### src/rtl/mem_access_ctrl.sv
// mem_access_ctrl: load/store request controller for a byte-addressable 32-bit data memory.
// Sub-word stores use read-modify-write; loads return sign/zero-extended data.
module mem_access_ctrl #(
    parameter int awidth = 32,
    parameter int dwidth = 32,
    parameter logic [awidth-1:0] base_addr = 32'h01000000
) (
    input  logic              clk,
    input  logic              rst,
    input  logic              req_valid_i,
    output logic              req_ready_o,
    input  logic              req_we_i,
    input  logic [awidth-1:0] req_addr_i,
    input  logic [dwidth-1:0] req_wdata_i,
    input  logic [1:0]        req_size_i,
    input  logic              req_unsigned_i,
    output logic              resp_valid_o,
    input  logic              resp_ready_i,
    output logic [dwidth-1:0] resp_rdata_o,
    output logic              resp_err_o,
    output logic [awidth-1:0] mem_addr_o,
    output logic [dwidth-1:0] mem_data_o,
    output logic              mem_read_en_o,
    output logic              mem_write_en_o,
    input  logic [dwidth-1:0] mem_data_i
);
    typedef enum logic [1:0] {IDLE, READ, WRITE, RESP} state_t;

    state_t            state_q, state_d;
    logic              we_q, we_d, uns_q, uns_d, err_q, err_d;
    logic [awidth-1:0] addr_q, addr_d;
    logic [dwidth-1:0] wdata_q, wdata_d, word_q, word_d, rdata_q, rdata_d;
    logic [1:0]        size_q, size_d;
    logic              req_err;
    logic [4:0]        sh;
    logic [31:0]       shifted, ld_data, mask, ins, st_data;

    assign req_err = (req_size_i == 2'b11) || (req_size_i == 2'b01 && req_addr_i[0])
                  || (req_size_i == 2'b10 && req_addr_i[1:0] != 2'b00);
    assign sh      = {addr_q[1:0], 3'b000};
    assign shifted = mem_data_i >> sh;
    assign ld_data = size_q == 2'b00 ? {{24{shifted[7] & ~uns_q}}, shifted[7:0]}
                   : size_q == 2'b01 ? {{16{shifted[15] & ~uns_q}}, shifted[15:0]}
                   : mem_data_i;
    // Sub-word stores splice the new lane(s) into the word fetched during READ.
    assign mask    = (size_q == 2'b00 ? 32'h0000_00FF : 32'h0000_FFFF) << sh;
    assign ins     = (size_q == 2'b00 ? {24'h0, wdata_q[7:0]} : {16'h0, wdata_q[15:0]}) << sh;
    assign st_data = size_q == 2'b10 ? wdata_q : (word_q & ~mask) | ins;

    assign req_ready_o    = state_q == IDLE;
    assign resp_valid_o   = state_q == RESP;
    assign resp_rdata_o   = rdata_q;
    assign resp_err_o     = err_q;
    assign mem_read_en_o  = state_q == READ;
    assign mem_write_en_o = state_q == WRITE;
    assign mem_addr_o     = (state_q == READ || state_q == WRITE) ? {addr_q[awidth-1:2], 2'b00} : base_addr;
    assign mem_data_o     = state_q == WRITE ? st_data : '0;

    always_comb begin
        state_d = state_q;
        we_d    = we_q;
        uns_d   = uns_q;
        err_d   = err_q;
        addr_d  = addr_q;
        wdata_d = wdata_q;
        size_d  = size_q;
        word_d  = word_q;
        rdata_d = rdata_q;
        case (state_q)
            IDLE: if (req_valid_i) begin
                we_d    = req_we_i;
                uns_d   = req_unsigned_i;
                addr_d  = req_addr_i;
                wdata_d = req_wdata_i;
                size_d  = req_size_i;
                err_d   = req_err;
                rdata_d = '0;
                state_d = req_err ? RESP : (!req_we_i || req_size_i != 2'b10) ? READ : WRITE;
            end
            READ: begin
                word_d  = mem_data_i;
                rdata_d = we_q ? '0 : ld_data;
                state_d = we_q ? WRITE : RESP;
            end
            WRITE: state_d = RESP;
            RESP: state_d = resp_ready_i ? IDLE : RESP;
            default: state_d = IDLE;
        endcase
    end

    always_ff @(posedge clk or negedge rst) begin
        if (!rst) begin
            state_q <= IDLE;
            we_q    <= 1'b0;
            uns_q   <= 1'b0;
            err_q   <= 1'b0;
            addr_q  <= '0;
            wdata_q <= '0;
            size_q  <= '0;
            word_q  <= '0;
            rdata_q <= '0;
        end else begin
            state_q <= state_d;
            we_q    <= we_d;
            uns_q   <= uns_d;
            err_q   <= err_d;
            addr_q  <= addr_d;
            wdata_q <= wdata_d;
            size_q  <= size_d;
            word_q  <= word_d;
            rdata_q <= rdata_d;
        end
    end
endmodule

### config.mk
export PLATFORM = ihp-sg13g2
export DESIGN_NAME = mem_access_ctrl
export DESIGN_NICKNAME = d
export VERILOG_FILES = /design/src/rtl/mem_access_ctrl.sv
export SDC_FILE = /design/constraint.sdc
export NUM_CORES = 1
export LEC_CHECK = 0
export BUFFER_PORTS_ARGS = -buffer_cell sg13g2_buf_2
export CORE_UTILIZATION = 45
export DETAILED_ROUTE_END_ITERATION = 12
export HOLD_SLACK_MARGIN = 0.12
export PLACE_DENSITY = 0.7
export RECOVER_POWER = 50
export REMOVE_ABC_BUFFERS = 1
export SLEW_MARGIN = 20
export SYNTH_ARGS = -nofsm -noshare
export SYNTH_HDL_FRONTEND = slang
export SYNTH_SLANG_ARGS = --single-unit
export TNS_END_PERCENT = 10
### constraint.sdc
create_clock -name clk -period 1.8 [get_ports clk]
set_clock_uncertainty 0.2 [all_clocks]
set_input_delay 0.36 -clock clk [delete_from_list [all_inputs] [get_ports clk]]
set_output_delay 0.36 -clock clk [all_outputs]
set_load 0.02 [all_outputs]
### ihp-sg13g2_excerpts/config.mk
# From ihp-sg13g2/config.mk (excerpt)
# The design's config.mk overrides what is set with ?=.
export DONT_USE_CELLS += \
sg13g2_lgcp_1 \
sg13g2_sighold \
sg13g2_slgcp_1 \
sg13g2_dfrbp_2
export CORE_MARGIN ?= 17.5
export PLACE_DENSITY ?= 0.65
export MIN_ROUTING_LAYER    ?= Metal2
export MAX_ROUTING_LAYER    ?= Metal5
### ihp-sg13g2_excerpts/tech.lef
# From ihp-sg13g2/lef/sg13g2_tech.lef (excerpt)
LAYER Metal2
  TYPE ROUTING ;
  DIRECTION VERTICAL ;
  PITCH 0.48 ;
  WIDTH 0.20 ;
END Metal2
LAYER Metal3
  TYPE ROUTING ;
  DIRECTION HORIZONTAL ;
  PITCH 0.42 ;
  WIDTH 0.20 ;
END Metal3
LAYER Metal4
  TYPE ROUTING ;
  DIRECTION VERTICAL ;
  PITCH 0.48 ;
  WIDTH 0.20 ;
END Metal4
LAYER Metal5
  TYPE ROUTING ;
  DIRECTION HORIZONTAL ;
  PITCH 0.42 ;
  WIDTH 0.20 ;
END Metal5
# From ihp-sg13g2/lef/sg13g2_stdcell.lef (excerpt)
SITE CoreSite
  CLASS CORE ;
  SIZE 0.48 BY 3.78 ;
END CoreSite
### ihp-sg13g2_excerpts/setRC.tcl
# From ihp-sg13g2/setRC.tcl (excerpt)
# kohm/um and pF/um, for estimates until the routed wires are extracted.
set_layer_rc -layer Metal2 -resistance 2.53519E-03 -capacitance 1.69121E-04
set_layer_rc -layer Metal3 -resistance 1.54329E-03 -capacitance 1.82832E-04
set_layer_rc -layer Metal4 -resistance 6.31424E-04 -capacitance 1.66454E-04
set_layer_rc -layer Metal5 -resistance 6.84051E-04 -capacitance 8.57431E-05
set_wire_rc -signal -resistance 2.07259E-03 -capacitance 1.73072E-04
set_wire_rc -clock -resistance 2.48603E-03 -capacitance 1.44812E-04
### ihp-sg13g2_excerpts/cells.lib
/* Excerpt of the cell library that the flow read, with its values unchanged. It holds, for a
   selection of cell families, the type with the most total area after synthesis (run 1). It also
   covers part of the worst setup path after synthesis (run 1). Delay tables are given for some arcs
   of that path, cut to the rows and columns near its slews and loads. Where several tables fit an
   arc's edges, the slowest sets its delay; tables that set no delay on this path are left out.
   Everything else is left out. */
/* ihp-sg13g2/lib/sg13g2_stdcell_typ_1p20V_25C.lib */
library (sg13g2_stdcell_typ_1p20V_25C) {
  delay_model : table_lookup;
  capacitive_load_unit (1,pf);
  leakage_power_unit : "1pW";
  time_unit : "1ns";
  voltage_unit : "1V";
  input_threshold_pct_fall : 50;
  input_threshold_pct_rise : 50;
  nom_temperature : 25;
  nom_voltage : 1.2;
  output_threshold_pct_fall : 50;
  output_threshold_pct_rise : 50;
  slew_lower_threshold_pct_fall : 20;
  slew_lower_threshold_pct_rise : 20;
  slew_upper_threshold_pct_fall : 80;
  slew_upper_threshold_pct_rise : 80;
  operating_conditions (sg13g2_stdcell_typ_1p20V_25C) {
    process : 1;
    temperature : 25;
    voltage : 1.2;
  }
  lu_table_template (TIMING_DELAY_7x7ds1) {
    variable_1 : input_net_transition;
    variable_2 : total_output_net_capacitance;
  }
  cell (sg13g2_buf_8) {
    area : 23.5872;
    pin (X) {
      direction : "output";
      function : "A";
      timing () {
        related_pin : "A";
        timing_sense : positive_unate;
        timing_type : combinational;
        cell_fall (TIMING_DELAY_7x7ds1) {
          index_1 ("0.0186, 0.0966");
          index_2 ("0.001, 0.1872, 0.312");
          values ( \
            "0.0630408, 0.128584, 0.164302", \
            "0.100198, 0.166951, 0.202729" \
          );
        }
      }
    }
    pin (A) {
      direction : "input";
      capacitance : 0.00856578;
    }
  }
  cell (sg13g2_dfrbpq_1) {
    area : 48.9888;
    cell_leakage_power : 510.516;
    pin (Q) {
      direction : "output";
      function : "IQ";
      timing () {
        related_pin : "CLK";
        timing_sense : non_unate;
        timing_type : rising_edge;
        cell_fall (TIMING_DELAY_7x7ds1) {
          index_1 ("0.0186, 0.0966");
          index_2 ("0.001, 0.0234, 0.039");
          values ( \
            "0.154285, 0.209118, 0.243731", \
            "0.191894, 0.246853, 0.281603" \
          );
        }
      }
    }
    pin (CLK) {
      direction : "input";
      capacitance : 0.00276968;
    }
    pin (D) {
      direction : "input";
      capacitance : 0.00141962;
    }
    pin (RESET_B) {
      direction : "input";
      capacitance : 0.00508666;
    }
    ff (IQ,IQN) {
      clear : "RESET_B'";
      clocked_on : "CLK";
      next_state : "D";
    }
  }
  cell (sg13g2_mux2_1) {
    area : 18.144;
    cell_leakage_power : 246.339;
    pin (X) {
      direction : "output";
      function : "(!S*A0)+(S*A1)";
      timing () {
        related_pin : "S";
        timing_sense : negative_unate;
        timing_type : combinational;
        when : "(A0 * !A1)";
        cell_fall (TIMING_DELAY_7x7ds1) {
          index_1 ("0.0186, 0.0966");
          index_2 ("0.001, 0.0234");
          values ( \
            "0.138607, 0.204684", \
            "0.171992, 0.237997" \
          );
        }
      }
    }
    pin (A0) {
      direction : "input";
      capacitance : 0.00278055;
    }
    pin (A1) {
      direction : "input";
      capacitance : 0.00288461;
    }
    pin (S) {
      direction : "input";
      capacitance : 0.00505031;
    }
  }
  cell (sg13g2_nand2_1) {
    area : 7.2576;
    cell_leakage_power : 81.2456;
    pin (Y) {
      direction : "output";
      function : "!(A*B)";
    }
    pin (A) {
      direction : "input";
      capacitance : 0.00288593;
    }
    pin (B) {
      direction : "input";
      capacitance : 0.00297812;
    }
  }
  cell (sg13g2_nand2b_1) {
    area : 9.072;
    pin (Y) {
      direction : "output";
      function : "!(!A_N*B)";
      timing () {
        related_pin : "A_N";
        timing_sense : positive_unate;
        timing_type : combinational;
        cell_rise (TIMING_DELAY_7x7ds1) {
          index_1 ("0.0186, 0.0966, 0.174");
          index_2 ("0.001, 0.0234, 0.039");
          values ( \
            "0.0520899, 0.117563, 0.161084", \
            "0.0854411, 0.151485, 0.195193", \
            "0.106475, 0.173123, 0.216762" \
          );
        }
      }
    }
    pin (A_N) {
      direction : "input";
      capacitance : 0.00224218;
    }
    pin (B) {
      direction : "input";
      capacitance : 0.00302537;
    }
  }
  cell (sg13g2_o21ai_1) {
    area : 9.072;
    cell_leakage_power : 126.64;
    pin (Y) {
      direction : "output";
      function : "!((A1+A2)*B1)";
    }
    pin (A1) {
      direction : "input";
      capacitance : 0.00337155;
    }
    pin (A2) {
      direction : "input";
      capacitance : 0.0033406;
    }
    pin (B1) {
      direction : "input";
      capacitance : 0.00320963;
    }
  }
}
; Use of the excerpt's cells after synthesis (run 1)
[synth_cells_by_type]
columns = cell, count, total_area_um2
row1 = dfrbpq_1, 135, 6613.5
row2 = mux2_1, 111, 2014.0
row3 = nand2_1, 81, 587.9
row4 = o21ai_1, 58, 526.2
row5 = nand2b_1, 26, 235.9
row6 = buf_8, 5, 117.9
row7 = types not in the excerpt (25), 259, 2607.8
row8 = all cells, 675, 12703.1

; Worst setup path after synthesis (run 1), arc by arc
; Ideal clock, no wire load.
[synth_path_start]
path_kind = flip-flop to output port
launch_clk_at_ns = 0.0000
[synth_arcs]
columns = cell, pins, edge_in_out, input_slew_ns, fanout, load_pF, arc_delay_ns, out_arrival_ns
row1 = dfrbpq_1, CLK -> Q, rise -> fall, 0.0000, 3, 0.0184, 0.1880, 0.1880
row2 = buf_8, A -> X, fall -> fall, 0.0645, 10, 0.0318, 0.0958, 0.2838
row3 = nor3_1, A -> Y, fall -> rise, 0.0289, 3, 0.0104, 0.1634, 0.4472
row4 = nand2b_1, A_N -> Y, rise -> rise, 0.1673, 1, 0.0087, 0.1276, 0.5748
row5 = buf_8, A -> X, rise -> rise, 0.0532, 8, 0.0331, 0.0853, 0.6601
row6 = mux2_1, S -> X, rise -> fall, 0.0313, 1, 0.0032, 0.1504, 0.8105
row7 = o21ai_1, A2 -> Y, fall -> rise, 0.0366, 1, 0.0200, 0.2004, 1.0109
[synth_path_end]
arrival_time_ns = 1.0109
required_time_ns = 1.2400
setup_slack_ns = 0.2291

==> results.md, run 1 <==
- Die X: 203 um
- Syn-to-layout area delta: 47.0%
- Power Density: 878 mW/mm^2
- Core Util, Final: 67.0%
- Max-slew headroom: 90.4%
- Clock sinks: 135
- Final hold vios: 0
- Area after DPL: 0.0147 sq mm
- Fin area: 0.0187 sq mm
- CP startpoint kind: flip-flop
- Clock buffer count from CTS: 49
- Vias per cell: 5.97
- Tmin final: 1860 ps
- FMAX: 0.537 GHz
- # diodes: 0
- Clock Tree Buf Depth: 3
- Setup CP Type: flip-flop to primary output
- Failing checks: max-fanout violations, negative setup slack
- Period Utilization, post-route: 104%
- Largest net degree at the start of global routing: 17
- Final Max Slew Viols: 0
- Max-fanout violation count: 1
- Tapcell Cnt: 0
- Clock Latency Late Sink: 370 ps
- Seq cells post-synth: 135
- Most frequent cells in the layout: buf_2 (184), dlygate4sd3_1 (130), dfrbpq_1 (129)
- Via count: 6712
- Die area: 0.0412 sq mm
- Hold Path Class: flip-flop to flip-flop
- RD Place Congestion: 0.587
- Row cnt: 44
- Yosys warning count: 1
- Routed wire length: 34500 um
- # setup viols final: 43
- Max-Cap Viols: 0
- Worst path required time: 1240 ps
- Commonest non-fill, non-tap cell in the layout: buf_2
- Fin nets: 1223
- Initial DRC Count: 364
- # IOs: 205
- Leak pwr: 0.761 uW
- Initial antenna violation count: 0
- Final hold slack: 118 ps
- Layout cell share with drive strength beyond 1: 26.2%
- Average size of a mapped cell: 18.8 sq um
- Clock Pin Slew Worst Setup and Hold Paths: 30 ps
- DRC viols: 0
- CP arrival: 1300 ps
- Final WS setup: -63.5 ps
- Initial core utilization: 45.6%
- RSZ-0062 raised after global routing: true
- Element type at the critical path end: primary output
- Core area: 0.0279 sq mm
- Vias in the first global route: 6981
- DP Wirelength: 24600 um
- Post-synth design cell area: 0.0127 sq mm
- Crit-path max FO: 7
- CTS tree: done
- Total GRT Usage: 11.0%
- GRT overflow: 0
- Outcome: finished, violations left
- DR WL/cell: 30.7 um
- Mapped Cells: 675
- First-pass DRT Iterations: 4
- Post-synth cell types: 31
- Global-route wire length before repair: 51300 um
- H-tree depth: 5
- Pwr Total: 16400 uW
- Worst Tran Pin Value: 242 ps
- Pre-CTS setup slack: 102 ps
- Worst vdd ir: 0.0108 V
- Clk root buf: buf_8
- Seq/Total Area, Yosys: 52.1%
- Top FF cell, synth: dfrbpq_1
- Post-DRT Antenna Nets: 0
- Port Buffers: 202
- DIE HEIGHT: 203 um
## area by class of cell
| cell class | count | area [sq um] |
|---|---|---|
| flip-flops and latches | 135 | 6620 |
| repair buffers | 449 | 4980 |
| inverters | 15 | 88.9 |
| clock inverters | 7 | 38.1 |
| tie cells | 2 | 14.5 |
| clock buffers | 49 | 1500 |
| multi-input cells | 467 | 5430 |
| fillers | 1260 | 9190 |
## synthesized netlist by cell type (all sizes together), types with 6 or more instances
cell type | n | area (sq um)
a21o | 8 | 102
a21oi | 39 | 359
a221oi | 9 | 131
a22oi | 35 | 380
and2 | 31 | 281
buf | 57 | 644
dfrbpq | 135 | 6610
inv | 15 | 85.3
mux2 | 111 | 2010
nand2 | 91 | 697
nand2b | 27 | 250
nand3 | 21 | 191
nand4 | 6 | 65.3
nor2 | 9 | 83.5
nor2b | 10 | 90.7
o21ai | 58 | 526
## worst max-delay path: stages, from the launching register on
cell and delay, ps:
dfrbpq_2 230, nor3_2 50, buf_2 80, nor2_2 90, buf_8 100, mux2_1 160
o21ai_1 100, buf_2 130
## power by group
part / internal [uW] / switching (uW) / total [uW]
registers: 6020 / 611 / 6630
logic: 2950 / 3060 / 6010
clock network: 2640 / 1120 / 3760
## layer usage
| layer | part of all wire [%] | wire length, um | track usage, % | up-vias |
|---|---|---|---|---|
| Metal1 | - | - | - | 3364 |
| Metal2 | 52 | 17800 | 27.7 | 3137 |
| Metal3 | 45 | 15400 | 17.1 | 211 |
| Metal4 | 3.7 | 1270 | 0.314 | 0 |
| Metal5 | 0 | 0 | 0 | - |
## logic make-up (layout without fill, tap and decap cells)
| family | after synthesis | in the layout | synth area share, % |
|---|---|---|---|
| buffers and inverters | 72 | 520 | 5.74 |
| and+or+nand+nor | 205 | 205 | 13.9 |
| AOI/OAI and AO/OA | 149 | 149 | 11.8 |
| other | 1 | 2 | 0.0571 |
| muxes | 113 | 113 | 16.5 |
| DFF | 135 | 135 | 52.1 |
## per-stage QoR
| step | TNS (ps) | cells |
|---|---|---|
| final | -1150 | 1124 |
| after CTS | -1480 | 1117 |
| after floorplan | -64070 | 619 |
| after global routing | -5510 | 1124 |
| after detailed placement | 0 | 917 |
| after global placement | 0 | 916 |
## state kept, by name, summed over array words and instances (netlist names)
signal        cells
word_q           32
resp_rdata_o     32
state_q           2
size_q            2
we_q              1
addr_q           32
resp_err_o        1
uns_q             1
wdata_q          32
## timing repair
action,in CTS,in global routing
endpoints found under the hold margin,134,0
setup endpoints to repair,59,61
pin swaps,14,22
hold buffers,131,0
gates cloned,0,0
setup buffers,13,7
resized for setup,27,21
## final timing paths
path / from / endpoint / slack [ps] / cells past startpoint
hold / removal: addr_q[5] / addr_q[5] / 120 / 1
max in group asynchronous: rst / wdata_q[17] / 250 / 5
setup / recovery: addr_q[0] / mem_data_o[14] / -60 / 7
min in group asynchronous: rst / wdata_q[9] / 440 / 2
hold reg to reg: addr_q[5] / addr_q[5] / 120 / 1
setup reg to reg: state_q[0] / word_q[13] / -10 / 9
Power figures use the tool's default switching activity.
==> run 2: changes to the inputs <==
- CORE_ASPECT_RATIO: unset -> 1.1
==> results.md, run 2 (synthesis results as in run 1) <==
- Outcome: finished, violations left
- Failing checks: max-fanout violations, negative setup slack
- Crit path max-delay family: buffers and inverters
- Worst Path Buf+Inv: 2 (-1)
- Clock Latency Late Sink: 370 ps (about the same)
- Tmin final: 1900 ps (+37.6 ps)
- Metal4 Wirelength: 1470 um (+15%)
- R2R depth: 9 (unchanged)
- Total GRT Usage: 11.1% (+0.11 points)
- Clk root buf: buf_8
- DP Wirelength: 25100 um (+1.9%)
- Vias per cell: 5.89 (-1.4%)
- Clock sinks: 135 (unchanged)
- Clock buffer count from CTS: 49 (unchanged)
- Syn-to-layout area delta: 50.2%
- Initial DRC Count: 300 (-18%)
- CTS tree: done
- Max-Cap Viols: 0 (unchanged)
- Most frequent cells in the layout: buf_2 (187), dlygate4sd3_1 (143), dfrbpq_1 (130)
- DIE HEIGHT: 211 um (+4.0%)
- Power Density: 884 mW/mm^2 (+0.70%)
- CP arrival: 1340 ps (+40 ps)
- Crit path to: mem_data_o[30]
- Global-route track usage on Metal3: 17.4% (+0.38 points)
- DR WL/cell: 31.2 um (+1.7%)
- CP max stage cell: dfrbpq_2
- Fin nets: 1240 (+1.4%)
- Core Util, Final: 68.6% (+1.6 points)
- Metal2 Resource Use GR: 27.9% (+0.13 points)
- Hold Path Class: flip-flop to flip-flop
- H-tree depth: 5 (unchanged)
- # diodes: 0 (unchanged)
- Reg2reg start: state_q[0]
- Die area: 0.0412 sq mm (about the same)
- Tapcell Cnt: 0 (unchanged)
- Worst path required time: 1240 ps (about the same)
- Clock Tree Buf Depth: 3 (unchanged)
- Final WS setup: -101 ps (-37.6 ps)
- Worst vdd ir: 0.0161 V (+49%)
- Initial antenna violation count: 0 (unchanged)
- First-pass DRT Iterations: 4 (unchanged)
- CP most frequent cell: buf_2
- Clock Pin Slew Worst Setup and Hold Paths: 20 ps (about the same)
- R2R Setup Slk: 10 ps (+20 ps)
- Final hold vios: 0 (unchanged)
- Worst path depth: 6 (-1)
- Reg-to-Reg End: word_q[28]
- Max-slew headroom: 89.8% (-0.61 points)
- Critical path, cell by cell: nor3_2 > nand2b_1 > buf_2 > mux2_1 > o21ai_1 > buf_2
- Port Buffers: 202 (unchanged)
- FMAX: 0.526 GHz (-2.0%)
- Die X: 195 um (-3.9%)
- Layer with the highest usage: Metal2
- Commonest non-fill, non-tap cell in the layout: buf_2
- RD Place Congestion: 0.599 (+2.0%)
- CP startpoint kind: flip-flop
- Post-DRT Antenna Nets: 0 (unchanged)
- Critical path origin: addr_q[0]
- Crit-path max FO: 5 (-2)
- Largest stage delay on the critical path: 210 ps (-20 ps)
- DRC viols: 0 (unchanged)
- Vias in the first global route: 7116 (+1.9%)
- Row cnt: 46 (+4.5%)
- Leak pwr: 0.746 uW (-2.0%)
- # setup viols final: 23 (-47%)
- Initial core utilization: 45.7% (+0.11 points)
- Metal4 global-route usage: 0.194% (-0.12 points)
- GRT overflow: 0 (unchanged)
- Global-route wire length before repair: 52000 um (+1.4%)
- Via count: 6719 (+0.10%)
- Filler instances: 1213 (-3.7%)
- # IOs: 205 (unchanged)
- Final Max Slew Viols: 0 (unchanged)
- Layout cell share with drive strength beyond 1: 26.7% (+0.57 points)
- WL Metal3: 15700 um (+2.1%)
- Largest net degree at the start of global routing: 17 (unchanged)
- Core area: 0.0278 sq mm (-0.25%)
- Routed wire length: 35600 um (+3.2%)
- Wire length on Metal2: 18400 um (+3.1%)
- Element type at the critical path end: primary output
- Worst Tran Pin Value: 257 ps (+15.3 ps)
- RSZ-0062 raised after global routing: true
- Final hold slack: 118 ps (+0.548 ps)
- Period Utilization, post-route: 106% (+2.1 points)
- Max-fanout violation count: 1 (unchanged)
- Setup CP Type: flip-flop to primary output
==> run 2: area by class of cell <==
| class | instances | area, sq um | area share (%) |
|---|---|---|---|
| Tie cell | 2 | 14.5 | 0.0761 |
| Timing Repair Buffer | 466 | 5370 | 28.2 |
| Inverter | 15 | 88.9 | 0.466 |
| Clock inverter | 7 | 38.1 | 0.200 |
| Clock buffer | 49 | 1500 | 7.88 |
| Multi-Input combinational cell | 467 | 5440 | 28.5 |
| Sequential cell | 135 | 6620 | 34.7 |
==> run 2: per-stage QoR <==
stage          setup TNS [ps]  worst slack [ps]  power (uW)  cells  area [sq um]
5_1_grt                 -4340              -157       17600   1141         19100
3_5_place_dp                0               109       11700    924         14700
2_1_floorplan          -64070              -844        9720    619         12100
3_3_place_gp                0               139       11600    923         14700
4_1_cts                  -729             -67.6       16300   1138         18800
6_report                 -856              -101       16900   1141         19100
==> run 2: worst min-delay path by stage <==
stage	start	to	slack, ps	depth (start not counted)
2_1_floorplan	word_q[12]	word_q[12]	80	2
3_3_place_gp	resp_rdata_o[2]	resp_rdata_o[2]	80	2
3_5_place_dp	resp_rdata_o[2]	resp_rdata_o[2]	80	2
4_1_cts	wdata_q[24]	wdata_q[24]	120	1
5_1_grt	addr_q[11]	addr_q[11]	130	1
6_report	addr_q[11]	addr_q[11]	120	1
==> run 2: metal layers <==
metal / share of wire (%) / up-vias
Metal5: 0.082 / -
Metal3: 44 / 202
Metal1: - / 3407
Metal4: 4.1 / 5
Metal2: 52 / 3105
==> run 2: repair_timing <==
action / CTS / global route
hold buffers: 142 / 1
setup endpoints to repair: 64 / 73
pin swaps: 20 / 11
gates resized for setup: 36 / 43
endpoints found under the hold margin: 132 / 1
setup buffers: 16 / 3
==> run 2: power breakdown <==
part | switching [uW] | internal (uW)
Clock | 1120 | 2640
Combinational | 3160 | 3320
Sequential | 614 | 6010
==> run 3: changes to the inputs <==
- CTS_BUF_LIST: unset -> sg13g2_buf_16
==> results.md, run 3 (synthesis results as in run 1) <==
- DR WL/cell: 31.7 um (+1.8%)
- Vias in the first global route: 7179 (+0.89%)
- Post-Layout Cell Count: 1140 (-0.088%)
- Global-route wire length before repair: 52800 um (+1.5%)
- Core area: 0.0278 sq mm (unchanged)
- Clock Tree Buf Depth: 3 (unchanged)
- Tmin final: 1830 ps (-74.6 ps)
- DP Wirelength: 25100 um (unchanged)
- Max-Cap Viols: 0 (unchanged)
- Final WS setup: -26.6 ps (+74.6 ps)
- Layout cell share with drive strength beyond 1: 26.2% (-0.50 points)
- Via count: 6771 (+0.77%)
- # IOs: 205 (unchanged)
- CTS tree: done
- Crit path max-delay family: simple AND/OR/NAND/NOR gates
- Clock Latency Late Sink: 300 ps (-70 ps)
- Tapcell Cnt: 0 (unchanged)
- GRT overflow: 0 (unchanged)
- Max-fanout violation count: 1 (unchanged)
- Initial DRC Count: 313 (+4.3%)
- Leak pwr: 0.729 uW (-2.3%)
- FMAX: 0.547 GHz (+4.1%)
- Clock Pin Slew Worst Setup and Hold Paths: 20 ps (about the same)
- Final hold slack: 116 ps (-2.59 ps)
- Largest stage delay on the critical path: 210 ps (about the same)
- DIE HEIGHT: 211 um (unchanged)
- RD Place Congestion: 0.599 (unchanged)
- CP startpoint kind: flip-flop
- Element type at the critical path end: primary output
- Setup CP Type: flip-flop to primary output
- Clock sinks: 135 (unchanged)
- Worst Tran Pin Value: 242 ps (-14.5 ps)
- Routed wire length: 36200 um (+1.7%)
- Vias per cell: 5.94 (+0.86%)
- Initial antenna violation count: 0 (unchanged)
- Syn-to-layout area delta: 55.4%
- Row cnt: 46 (unchanged)
- Die area: 0.0412 sq mm (unchanged)
- Clk root buf: buf_16
- # setup viols final: 4 (-83%)
- Max-slew headroom: 90.3% (+0.58 points)
- Port Buffers: 202 (unchanged)
- Pre-CTS setup slack: 109 ps (unchanged)
- Largest net degree at the start of global routing: 17 (unchanged)
- Clock buffer count from CTS: 49 (unchanged)
- Placed instance count: 924 (unchanged)
- Final hold vios: 0 (unchanged)
- Metal4 Wirelength: 1350 um (-8.6%)
- WL Metal3: 15700 um (+0.42%)
- CP arrival: 1270 ps (-70 ps)
- Initial core utilization: 45.7% (unchanged)
- Critical path, cell by cell: nor3_2 > nand2b_1 > buf_8 > mux2_1 > o21ai_1 > buf_2
- RSZ-0062 raised after global routing: true
- # diodes: 0 (unchanged)
- Commonest non-fill, non-tap cell in the layout: buf_2
- Post-DRT Antenna Nets: 0 (unchanged)
- DRC viols: 0 (unchanged)
- Most frequent cells in the layout: buf_2 (178), dlygate4sd3_1 (144), dfrbpq_1 (129)
- CP max stage cell: dfrbpq_2
- Failing checks: max-fanout violations, negative setup slack
- Total GRT Usage: 11.3% (+0.17 points)
- Crit-path max FO: 8 (+3)
- Worst Path Buf+Inv: 2 (unchanged)
- H-tree depth: 5 (unchanged)
- Worst vdd ir: 0.0183 V (+13%)
- Die X: 195 um (unchanged)
- Worst path required time: 1240 ps (about the same)
- Period Utilization, post-route: 101% (-4.1 points)
- Outcome: finished, violations left
- Power Density: 929 mW/mm^2 (+5.0%)
- Wire length on Metal2: 19000 um (+3.6%)
- Hold Path Class: flip-flop to flip-flop
- First-pass DRT Iterations: 4 (unchanged)
- Final Max Slew Viols: 0 (unchanged)
- Fin nets: 1239 (-0.081%)
[run 3: cell count changes in the layout (fill, tap and decap cells not counted), moves of 3 or more]
cell / before / now
a21oi_1: 30 / 26
buf_8: 50 / 14
and2_1: 26 / 29
a21oi_2: 9 / 13
nand2_2: 12 / 16
buf_16: 17 / 49
buf_1: 113 / 122
nand2_1: 79 / 75
and2_2: 5 / 2
buf_2: 187 / 178
[run 3: layout make-up]
cell class | count | area [sq um]
clock buffers | 49 | 2220
clock inverters | 7 | 38.1
fillers | 1142 | 8050
inverters | 15 | 99.8
multi-input cells | 467 | 5460
flip-flops and latches | 135 | 6620
tie cells | 2 | 14.5
repair buffers | 465 | 5280
[run 3: what timing repair did]
item,in CTS,in global routing
setup buffers,10,6
endpoints found under the hold margin,119,0
pin swaps,7,19
gates resized for setup,26,54
endpoints found under the setup margin,62,76
hold buffers,144,0
[run 3: through the flow]
step | util [%] | setup TNS (ps) | total power [uW] | area, sq um
global route | 71.1 | -1780 | 19100 | 19700
finish | 71.1 | -53.3 | 18300 | 19700
CTS | 70.1 | -18.5 | 17800 | 19500
global placement | 52.8 | 0 | 11600 | 14700
floorplan | - | -64070 | 9720 | 12100
detailed placement | 52.8 | 0 | 11700 | 14700
[run 3: per-layer routing]
metal   vias to the layer above  share of wire, %  global-route usage, %
Metal4                        4               3.7                  0.183
Metal1                     3407                 -                      -
Metal2                     3164                53                   28.5
Metal5                        -             0.075                      0
Metal3                      196                44                   17.6
[run 3: worst paths after layout]
kind                       depth (start not counted)              to        from  slack (ps)
hold reg to reg                                    1      addr_q[31]  addr_q[31]         120
setup / recovery                                   6  mem_data_o[30]   size_q[1]         -30
max in group asynchronous                          5     wdata_q[23]         rst          70
hold / removal                                     1      addr_q[31]  addr_q[31]         120
setup reg to reg                                   8      word_q[14]  state_q[1]          70
min in group asynchronous                          2      word_q[17]         rst         560
[run 3: power by group]
part,switching (uW),internal [uW]
clock network,1330,3950
registers,636,6020
logic,3170,3230
